**src/rtl/fuzzy_rule_inference_if.sv**
```systemverilog
// Handshake and membership bus between the fuzzifier, the rule-inference
// stage and the defuzzifier.
interface fuzzy_rule_inference_if #(
  parameter int W = 8
);
  logic           in_valid;
  logic           in_ready;
  logic [5*W-1:0] e_mu;
  logic [5*W-1:0] de_mu;
  logic           out_valid;
  logic           out_ready;
  logic [W-1:0]   fuzzy_pl;
  logic [W-1:0]   fuzzy_ps;
  logic [W-1:0]   fuzzy_z;
  logic [W-1:0]   fuzzy_ns;
  logic [W-1:0]   fuzzy_nl;

  modport master (
    output in_valid, e_mu, de_mu, out_ready,
    input  in_ready, out_valid, fuzzy_pl, fuzzy_ps, fuzzy_z, fuzzy_ns, fuzzy_nl
  );

  modport slave (
    input  in_valid, e_mu, de_mu, out_ready,
    output in_ready, out_valid, fuzzy_pl, fuzzy_ps, fuzzy_z, fuzzy_ns, fuzzy_nl
  );
endinterface

```
**src/rtl/fuzzy_rule_inference.sv**
```systemverilog
// Sequential min/max evaluation of the 25-rule PD rule base, one rule per
// clock, feeding the five aggregated memberships to the defuzzifier.
module fuzzy_rule_inference #(
  parameter int W = 8
) (
  input  logic                    clk,
  input  logic                    rst,
  fuzzy_rule_inference_if.slave   bus
);

  typedef enum logic [1:0] {
    IDLE = 2'd0,
    EVAL = 2'd1,
    OUT  = 2'd2
  } stateE;

  stateE          stateR;
  stateE          nextStateS;
  logic           inReadyR;
  logic           outValidR;
  logic [2:0]     iR;
  logic [2:0]     jR;
  logic [2:0]     iNextS;
  logic [2:0]     jNextS;
  logic [2:0]     cS;
  logic [5*W-1:0] eMuR;
  logic [5*W-1:0] deMuR;
  logic [W-1:0]   accR     [5];
  logic [W-1:0]   accNextS [5];
  logic [W-1:0]   eSelS;
  logic [W-1:0]   deSelS;
  logic [W-1:0]   strengthS;
  logic           acceptS;
  logic           lastRuleS;

  function automatic logic [W-1:0] selectSet(input logic [5*W-1:0] v, input logic [2:0] idx);
    logic [W-1:0] r;
    case (idx)
      3'd0:    r = v[W-1:0];
      3'd1:    r = v[2*W-1:W];
      3'd2:    r = v[3*W-1:2*W];
      3'd3:    r = v[4*W-1:3*W];
      3'd4:    r = v[5*W-1:4*W];
      default: r = {W{1'b0}};
    endcase
    return r;
  endfunction

  function automatic logic [W-1:0] minW(input logic [W-1:0] a, input logic [W-1:0] b);
    return (a < b) ? a : b;
  endfunction

  function automatic logic [W-1:0] maxW(input logic [W-1:0] a, input logic [W-1:0] b);
    return (a > b) ? a : b;
  endfunction

  // Consequent index clamp(i+j-2, 0, 4): 0=NL .. 4=PL, same packing as the inputs.
  function automatic logic [2:0] consequent(input logic [2:0] i, input logic [2:0] j);
    logic [3:0] sum;
    logic [2:0] r;
    sum = {1'b0, i} + {1'b0, j};
    if (sum < 4'd2) begin
      r = 3'd0;
    end else if (sum > 4'd6) begin
      r = 3'd4;
    end else begin
      r = 3'(sum - 4'd2);
    end
    return r;
  endfunction

  // Rule datapath: strength of the current rule and the accumulators it updates.
  always_comb begin
    eSelS     = selectSet(eMuR, iR);
    deSelS    = selectSet(deMuR, jR);
    strengthS = minW(eSelS, deSelS);
    cS        = consequent(iR, jR);
    lastRuleS = (iR == 3'd4) && (jR == 3'd4);
    acceptS   = inReadyR && bus.in_valid;
    if (jR == 3'd4) begin
      jNextS = 3'd0;
      iNextS = iR + 3'd1;
    end else begin
      jNextS = jR + 3'd1;
      iNextS = iR;
    end
    for (int k = 0; k < 5; k++) begin
      if (cS == 3'(k)) begin
        accNextS[k] = maxW(accR[k], strengthS);
      end else begin
        accNextS[k] = accR[k];
      end
    end
  end

  // Next-state logic.
  always_comb begin
    nextStateS = stateR;
    case (stateR)
      IDLE: begin
        if (acceptS) begin
          nextStateS = EVAL;
        end else begin
          nextStateS = IDLE;
        end
      end
      EVAL: begin
        if (lastRuleS) begin
          nextStateS = OUT;
        end else begin
          nextStateS = EVAL;
        end
      end
      OUT: begin
        if (bus.out_ready) begin
          nextStateS = IDLE;
        end else begin
          nextStateS = OUT;
        end
      end
      default: nextStateS = IDLE;
    endcase
  end

  // State register with handshake flags decoded from the next state.
  always_ff @(posedge clk) begin
    if (rst) begin
      stateR    <= IDLE;
      inReadyR  <= 1'b1;
      outValidR <= 1'b0;
    end else begin
      stateR    <= nextStateS;
      inReadyR  <= (nextStateS == IDLE);
      outValidR <= (nextStateS == OUT);
    end
  end

  // Input capture, rule counters and accumulators (which double as the outputs).
  always_ff @(posedge clk) begin
    if (rst) begin
      iR    <= 3'd0;
      jR    <= 3'd0;
      eMuR  <= {(5*W){1'b0}};
      deMuR <= {(5*W){1'b0}};
      for (int k = 0; k < 5; k++) begin
        accR[k] <= {W{1'b0}};
      end
    end else if (acceptS) begin
      iR    <= 3'd0;
      jR    <= 3'd0;
      eMuR  <= bus.e_mu;
      deMuR <= bus.de_mu;
      for (int k = 0; k < 5; k++) begin
        accR[k] <= {W{1'b0}};
      end
    end else if (stateR == EVAL) begin
      iR <= iNextS;
      jR <= jNextS;
      for (int k = 0; k < 5; k++) begin
        accR[k] <= accNextS[k];
      end
    end
  end

  assign bus.in_ready  = inReadyR;
  assign bus.out_valid = outValidR;
  assign bus.fuzzy_nl  = accR[0];
  assign bus.fuzzy_ns  = accR[1];
  assign bus.fuzzy_z   = accR[2];
  assign bus.fuzzy_ps  = accR[3];
  assign bus.fuzzy_pl  = accR[4];

endmodule

```
**src/flat_wrapper.sv**
```systemverilog
// flat-port wrapper written by rule: the top's interface ports become plain ports
module fuzzy_rule_inference_flat 
#(
  parameter int W = 8
)
  (clk, rst, bus_in_valid, bus_e_mu, bus_de_mu, bus_out_ready, bus_in_ready, bus_out_valid, bus_fuzzy_pl, bus_fuzzy_ps, bus_fuzzy_z, bus_fuzzy_ns, bus_fuzzy_nl);
  fuzzy_rule_inference_if #(.W(W)) bus_i ();
  input  logic clk;
  input  logic rst;
  input wire logic [$bits(bus_i.in_valid)-1:0] bus_in_valid;
  input wire logic [$bits(bus_i.e_mu)-1:0] bus_e_mu;
  input wire logic [$bits(bus_i.de_mu)-1:0] bus_de_mu;
  input wire logic [$bits(bus_i.out_ready)-1:0] bus_out_ready;
  output wire logic [$bits(bus_i.in_ready)-1:0] bus_in_ready;
  output wire logic [$bits(bus_i.out_valid)-1:0] bus_out_valid;
  output wire logic [$bits(bus_i.fuzzy_pl)-1:0] bus_fuzzy_pl;
  output wire logic [$bits(bus_i.fuzzy_ps)-1:0] bus_fuzzy_ps;
  output wire logic [$bits(bus_i.fuzzy_z)-1:0] bus_fuzzy_z;
  output wire logic [$bits(bus_i.fuzzy_ns)-1:0] bus_fuzzy_ns;
  output wire logic [$bits(bus_i.fuzzy_nl)-1:0] bus_fuzzy_nl;
  assign bus_i.in_valid = bus_in_valid;
  assign bus_i.e_mu = bus_e_mu;
  assign bus_i.de_mu = bus_de_mu;
  assign bus_i.out_ready = bus_out_ready;
  assign bus_in_ready = bus_i.in_ready;
  assign bus_out_valid = bus_i.out_valid;
  assign bus_fuzzy_pl = bus_i.fuzzy_pl;
  assign bus_fuzzy_ps = bus_i.fuzzy_ps;
  assign bus_fuzzy_z = bus_i.fuzzy_z;
  assign bus_fuzzy_ns = bus_i.fuzzy_ns;
  assign bus_fuzzy_nl = bus_i.fuzzy_nl;
  fuzzy_rule_inference #(.W(W)) u_core (.clk(clk), .rst(rst), .bus(bus_i));
endmodule
```
**config.mk**
```make
export PLATFORM = ihp-sg13g2
export DESIGN_NAME = fuzzy_rule_inference_flat
export DESIGN_NICKNAME = d
export VERILOG_FILES = /design/src/rtl/fuzzy_rule_inference_if.sv /design/src/rtl/fuzzy_rule_inference.sv /design/src/flat_wrapper.sv
export SDC_FILE = /design/constraint.sdc
export NUM_CORES = 1
export LEC_CHECK = 0
export BUFFER_PORTS_ARGS = -buffer_cell sg13g2_buf_2
export CAP_MARGIN = 30
export CORE_UTILIZATION = 48
export DETAILED_ROUTE_END_ITERATION = 10
export GPL_ROUTABILITY_DRIVEN = 0
export PLACE_DENSITY = 0.69
export SETUP_SLACK_MARGIN = 0.2
export SKIP_CTS_REPAIR_TIMING = 1
export SLEW_MARGIN = 40
export SYNTH_ARGS = -nofsm -noshare
export SYNTH_HDL_FRONTEND = slang
export SYNTH_SLANG_ARGS = --single-unit
```
**constraint.sdc**
```tcl
create_clock -name clk -period 5.35 [get_ports clk]
set_input_delay 0.535 -clock clk [delete_from_list [all_inputs] [get_ports clk]]
set_output_delay 0.535 -clock clk [all_outputs]
set_load 0.02 [all_outputs]
```
==> results.md, run 1 <==
Power and ir drop
• 875 nW — Leakage Power
• 0.00294 W — overall power consumption
• 164 nW/um^2 — PwrDens
• 0.00729 V — worst supply voltage drop on vdd

Floorplanning
• 46 — std cell rows
• 210 microns — horizontal die dimension
• 0 — tap cell instance count
• 44300 sq um — Die Area
• 126 — number of ports placed on the die boundary
• 48.5% — starting density of the core
• 30500 sq um — core footprint
• 210 microns — die outline height

STA
• 1.89 ns — min setup slack post-route
• 0.289 GHz — peak clock frequency supported by timing
• 0 — Slew Viols, Final
• 64.6% — post-route fraction of the period consumed by the critical path
• 1 — max-fanout violation count
• 0 ns — Fin Setup TNS
• 0 — setup-violating endpoint count in the final report
• 0.0190 ns — skew final
• false — unrepaired setup endpoints after global routing
• 0 — total count of hold-check failures in the final report
• 77.0% — Max-Slew Margin vs Limit
• 0.577 ns — slew of the pin with the lowest slew margin
• 3.46 ns — final critical path time including I/O delays and setup

Worst setup path
• reg -> reg — critical path start-end classification
• register — critical path launch point type
• 5.59 ns — data required time at the worst endpoint
• 3.70 ns — Data arrival, critical path
• buf_1 > buf_1 > nor2b_2 > a22oi_1 > o21ai_1 > o21ai_1 > a221oi_1 > o21ai_1 > buf_1 > buf_1 > a21o_1 > a21o_1 > a21o_1 > a221oi_1 > a221oi_1 > o21ai_1 > buf_1 > mux2_1 > nor2_1 — Cell Chain, Critical Path
• o21ai_1 — Crit-path slowest cell
• 0.32 ns — Max stage delay on crit path
• register — CP Capture Type
• 8 — largest fanout on the critical path
• buf_1 — Crit path top cell by count

Global route
• 0 — GRT Residual Overflow
• 15.5% — fraction of Metal3 tracks used by global routing
• 50600 microns — global-route wire length before repair
• 7506 — number of global-route vias before repair
• 17 — largest net degree at the start of global routing
• Metal2 — busiest layer in global routing
• 9.85% — total global-route track usage
• 0 — antenna violations before repair
• 24.7% — global routing Metal2 resource utilization
• 0.130% — global-route Metal4 utilization

Clock network
• buf_8 — Clock Tree Root
• 0.38 ns — worst-skew pair later-pin latency
• done — clock tree from TritonCTS
• 49 — Inserted Clock Buffers
• 129 — number of clock sinks
• 0.02 ns — CTS clock-pin slew for the worst setup and hold paths
• 3 — Clock Tree Buf Depth
• 5 — depth of the CTS H-tree

Layout
• 0 — # diodes
• 1362 — number of nets in the layout
• 1710 — Filler Cell Count
• 21.0% — layout overhead on the synthesized area
• 58.7% — core utilization of the finished layout
• 15.7% — ratio of cells with drive above 1 in the final layout
• 17900 sq um — summed area of non-filler cells in the final layout

Placement
• 1.97 ns — Setup WS pre-CTS
• 16400 sq um — cell area after placement
• 26300 microns — HPWL reported at the end of detailed placement
• 125 — Port Buffers

Logic synthesis
• simple AND/OR/NAND/NOR gates — dominant combinational cell family by area after synthesis
• 23.8% — synthesized-area fraction occupied by and/or/nand/nor cells
• dfrbpq_1 — library cell with the largest summed area after synthesis
• 40 — distinct cell type count after synthesis
• dfrbpq_1 43%, nand2_1 10%, a21oi_1 7.9% — Synth area leaders
• 14800 sq um — cell area after synthesis
• 42.8% — fraction of post-synthesis cell area in the top cell type by area
• 2.16% — xor/xnor share of the synthesized area
• 15.1 sq um — average cell area after synthesis
• 42.8% — post-synthesis sequential area ratio
• 1 — Synthesis Warnings
• 16.7% — compound-cell area share of the yosys netlist
• 129 — flip-flop and latch count after synthesis
• 6.52% — mux share of post-synthesis cell area
• 982 — number of standard cells after synthesis
• dfrbpq_1 — Top FF cell, synth

Outcome
• finished, violations left — result of the run
• max-fanout violations — failing checks

Drt
• 351 — count of routing violations after the opening detailed-route iteration
• 0 — DRC violations left
• 5.82 — per-cell via count in the routed design
• 7427 — count of vias placed by the detailed router
• 14500 microns — Metal3 Routed Length
• 0 — antenna-violating nets left
• 1140 microns — routed length on Metal4
• 4 — number of detailed-route iterations in the first pass
• 17100 microns — wire length the detailed router placed on Metal2
• 32700 microns — Total Wirelength
• 25.6 microns — routed wirelength normalized by instance count

Run
• 0 — Maximum Capacitance Violations

Worst hold path
• reg -> reg — HP Class

[final cells by class]
cell class	instances	area, sq um	area share, %
clock buffers	49	1500	8.41
clock inverters	1	5.44	0.0304
inverters	29	160	0.893
multi-input cells	738	7260	40.6
flip-flops and latches	129	6320	35.3
tie cells	129	936	5.24
repair buffers	202	1690	9.47
[worst paths after layout]
kind	from	to	slack, ns	cells after the start
worst max-delay path	u_core.iR[1]$_SDFFE_PP0P_	u_core.accR[0][39]$_SDFFCE_PN0P_	1.89	19
worst min-delay path	u_core.deMuR[26]$_SDFFE_PP0P_	u_core.deMuR[26]$_SDFFE_PP0P_	0.30	2
worst max register to register	u_core.iR[1]$_SDFFE_PP0P_	u_core.accR[0][39]$_SDFFCE_PN0P_	1.89	19
worst min register to register	u_core.deMuR[26]$_SDFFE_PP0P_	u_core.deMuR[26]$_SDFFE_PP0P_	0.30	2
[critical path: cells and delay by family, from the launching register on]
family | cells | cell delay, ns
flops | 1 | 0.23
compound gates | 11 | 1.75
simple gates | 2 | 0.22
mux | 1 | 0.20
buf+inv | 5 | 0.91
[registers in the layout, summed over array words and instances (netlist names)]
signal	cells
u_core.stateR	2
u_core.deMuR	40
u_core.bus.in_ready	1
u_core.eMuR	40
u_core.jR	3
u_core.iR	3
u_core.accR	40
[cell families (layout without fill, tap and decap cells)]
| group | count (synthesis) | after routing |
|---|---|---|
| xor+xnor | 22 | 22 |
| buf+inv | 114 | 281 |
| compound gates | 245 | 245 |
| mux | 52 | 52 |
| simple gates | 419 | 419 |
| other cells | 1 | 129 |
| flops | 129 | 129 |
[report_power, final]
part | switching, W | internal, W
combinational | 0.000201 | 0.000117
sequential | 0.0000155 | 0.00135
clock | 0.000365 | 0.000886
[stage by stage]
step	std cells	hold slack, ns
after detailed placement	1227	0.291
after global routing	1277	0.261
after CTS	1277	0.297
final	1277	0.296
after floorplan	1110	0.276
after global placement	1227	0.289
[cell usage after synthesis, types with 20 or more instances]
master / number
o21ai_1: 49
and2_1: 20
inv_1: 28
nor2_1: 56
nand2_1: 203
dfrbpq_1: 129
a21oi_1: 129
nand3_1: 43
a22oi_1: 20
buf_1: 48
mux2_1: 51
a21o_1: 26
[per-layer routing]
| layer | part of all wire [%] | up-vias |
|---|---|---|
| Metal1 | - | 3912 |
| Metal2 | 52 | 3326 |
| Metal3 | 44 | 189 |
| Metal4 | 3.5 | 0 |
| Metal5 | 0 | - |
[cell usage in the layout (no fill, tap or decap)]
cell | Yosys | layout
nand2_1 | 203 | 203
a21oi_1 | 129 | 129
dfrbpq_1 | 129 | 129
tiehi | 1 | 129
buf_2 | 15 | 125
buf_1 | 48 | 77
nor2_1 | 56 | 56
mux2_1 | 51 | 51
o21ai_1 | 49 | 49
nand3_1 | 43 | 43
buf_8 | 8 | 33
inv_1 | 28 | 29
a21o_1 | 26 | 26
a22oi_1 | 20 | 20
and2_1 | 20 | 20
xnor2_1 | 18 | 18
buf_16 | 5 | 16
nand2b_1 | 14 | 14
nor2b_1 | 13 | 13
a21oi_2 | 12 | 12
a221oi_1 | 9 | 9
or2_1 | 9 | 9
nor3_1 | 9 | 9
nand3b_1 | 8 | 8
and3_1 | 8 | 8
nor4_1 | 8 | 8
nand4_1 | 7 | 7
nor2b_2 | 4 | 4
and4_1 | 4 | 4
xor2_1 | 4 | 4
nor2_2 | 3 | 3
nor3_2 | 2 | 2
or3_1 | 2 | 2
or4_1 | 2 | 2
nand2_2 | 2 | 2
inv_2 | 1 | 1
mux4_1 | 1 | 1
or3_2 | 1 | 1
nor4_2 | 1 | 1
Power figures use the tool's default switching activity.
==> run 2, diff against run 1 <==
--- a/config.mk
+++ b/config.mk
@@ -10,7 +10,7 @@
 export CORE_UTILIZATION = 48
 export DETAILED_ROUTE_END_ITERATION = 10
 export GPL_ROUTABILITY_DRIVEN = 0
-export PLACE_DENSITY = 0.69
+export PLACE_DENSITY = 0.72
 export SETUP_SLACK_MARGIN = 0.2
 export SKIP_CTS_REPAIR_TIMING = 1
 export SLEW_MARGIN = 40
==> constraint.sdc (replaced) <==
create_clock -name clk -period 2.8 [get_ports clk]
set_input_delay 0.28 -clock clk [delete_from_list [all_inputs] [get_ports clk]]
set_output_delay 0.28 -clock clk [all_outputs]
set_load 0.02 [all_outputs]
==> run 2 against run 1 <==
Net effect:
- the flow still finishes with violations (max-fanout violations)
- via count is 6.7% higher
- count of clock-buffer cells in the layout stayed put
- register-to-register slack worse by 1.9 ns
- critical endpoint is now u_core.accR[0][1]$_SDFFCE_PN0P_
==> results.md, run 2 (same netlist as run 1, synthesis figures left out) <==
Outcome
• finished, violations left — result of the run
• max-fanout violations — failing checks

Layout
• 62.6% — core utilization of the finished layout
• 19.9% — ratio of cells with drive above 1 in the final layout
• 1367 — Layout Cells excl Fill
• nand2_1 — leading cell type in the layout, fill and taps excluded
• 19100 sq um — summed area of non-filler cells in the final layout
• 29.1% — layout overhead on the synthesized area
• 1452 — number of nets in the layout
• 198 x nand2_1, 148 x buf_2, 129 x tiehi — commonest non-fill, non-tap cells in the layout
• u_core.accR: 40 flops, u_core.deMuR: 40 flops, u_core.eMuR: 40 flops — top flop regs
• 0 — # diodes
• 1593 — Filler Cell Count

Worst setup path
• register — critical path launch point type
• 0.24 ns — Max stage delay on crit path
• 3.06 ns — data required time at the worst endpoint
• o21ai_1 — Crit path top cell by count
• 7 — buffers and inverters on the worst path
• dfrbpq_2 — Crit-path slowest cell
• register — CP Capture Type
• buf_1 > mux2_1 > a221oi_1 > buf_2 > o21ai_1 > a221oi_1 > o21ai_1 > buf_2 > buf_8 > a21oi_2 > nor2_2 > buf_8 > buf_1 > nor4_2 > o21ai_1 > nand3_1 > nand4_1 > o21ai_1 > buf_4 > mux2_1 — Cell Chain, Critical Path
• 3.04 ns — Data arrival, critical path
• compound AO/OA/AOI/OAI gates — family with the most delay on the worst path
• 8 — largest fanout on the critical path
• reg -> reg — critical path start-end classification

STA
• 0 — setup-violating endpoint count in the final report
• 0.0229 ns — min setup slack post-route
• 1 — max-fanout violation count
• 2.78 ns — final critical path time including I/O delays and setup
• 0.449 ns — slew of the pin with the lowest slew margin
• 82.1% — Max-Slew Margin vs Limit
• 0.0347 ns — skew final
• true — unrepaired setup endpoints after global routing
• 99.2% — post-route fraction of the period consumed by the critical path
• 0 — total count of hold-check failures in the final report
• 0 — Slew Viols, Final
• 0.360 GHz — peak clock frequency supported by timing

Global route
• 17 — largest net degree at the start of global routing
• 51800 microns — global-route wire length before repair
• 0 — antenna violations before repair
• 10.1% — total global-route track usage
• 7831 — number of global-route vias before repair
• 0 — GRT Residual Overflow

Floorplanning
• 126 — number of ports placed on the die boundary
• 210 microns — horizontal die dimension
• 48.5% — starting density of the core
• 46 — std cell rows
• 210 microns — die outline height
• 0 — tap cell instance count
• 44300 sq um — Die Area
• 30500 sq um — core footprint

Placement
• 1253 — placed instance count
• 125 — Port Buffers
• 16600 sq um — cell area after placement
• 0.0165 ns — Setup WS pre-CTS
• 26600 microns — HPWL reported at the end of detailed placement

Drt
• 5.80 — per-cell via count in the routed design
• 34500 microns — Total Wirelength
• 0 — DRC violations left
• 7926 — count of vias placed by the detailed router
• 0 — antenna-violating nets left
• 25.2 microns — routed wirelength normalized by instance count
• 5 — number of detailed-route iterations in the first pass
• 438 — count of routing violations after the opening detailed-route iteration

Power and ir drop
• 0.0152 V — worst supply voltage drop on vdd
• 303 nW/um^2 — PwrDens
• 0.00578 W — overall power consumption
• 834 nW — Leakage Power

Clock network
• done — clock tree from TritonCTS
• 3 — Clock Tree Buf Depth
• 49 — Inserted Clock Buffers
• buf_8 — Clock Tree Root
• 129 — number of clock sinks
• 0.39 ns — worst-skew pair later-pin latency
• 0.03 ns — CTS clock-pin slew for the worst setup and hold paths
• 5 — depth of the CTS H-tree

Run
• 0 — Maximum Capacitance Violations

Worst hold path
• in -> reg — HP Class

[run 2: cell count changes in the layout (fill, tap and decap cells not counted), sizes merged]
cell / previous run / this run
buf: 251 / 324
dlygate4sd3: 0 / 17
[run 2: cell type report]
cell class | instances | area (sq um) | share of cell area [%]
Clock inverter | 1 | 5.44 | 0.0285
Tie cell | 129 | 936 | 4.91
Multi-Input combinational cell | 738 | 7380 | 38.7
Inverter | 29 | 160 | 0.837
Timing Repair Buffer | 292 | 2760 | 14.5
Clock buffer | 49 | 1500 | 7.89
Sequential cell | 129 | 6330 | 33.2
[run 2: stage by stage]
step / TNS [ns] / hold slack (ns)
finish: 0 / 0.0819
global placement: 0 / 0.288
CTS: -0.0133 / 0.0523
global route: -1.13 / 0.00371
detailed placement: 0 / 0.292
floorplan: 0 / 0.276
[run 2: final timing paths]
path                                       from                              end  slack, ns  depth (start not counted)
setup / recovery      u_core.jR[1]$_SDFFE_PP0P_  u_core.accR[0][1]$_SDFFCE_PN0P_       0.02                         20
hold / removal                      bus_e_mu[5]      u_core.eMuR[5]$_SDFFE_PP0P_       0.08                          3
hold reg to reg   u_core.deMuR[26]$_SDFFE_PP0P_    u_core.deMuR[26]$_SDFFE_PP0P_       0.30                          2
setup reg to reg      u_core.jR[1]$_SDFFE_PP0P_  u_core.accR[0][1]$_SDFFCE_PN0P_       0.02                         20
[run 2: power breakdown]
part           switching [W]  total, W  internal [W]
registers          0.0000320   0.00262       0.00258
logic               0.000439  0.000779      0.000340
clock network       0.000691   0.00238       0.00169
total                0.00116   0.00578       0.00462
[run 2: tightest hold or removal path, cell delays in order]
cell     delay [ns]
buf_2          0.06
nand2_1        0.03
a21oi_1        0.05
[run 2: layer usage]
metal	global-route usage, %	wire [microns]	vias to the layer above
Metal5	0	47	-
Metal4	0.150	1460	5
Metal3	16.3	15000	228
Metal2	25.0	18000	3588
Metal1	-	-	4105
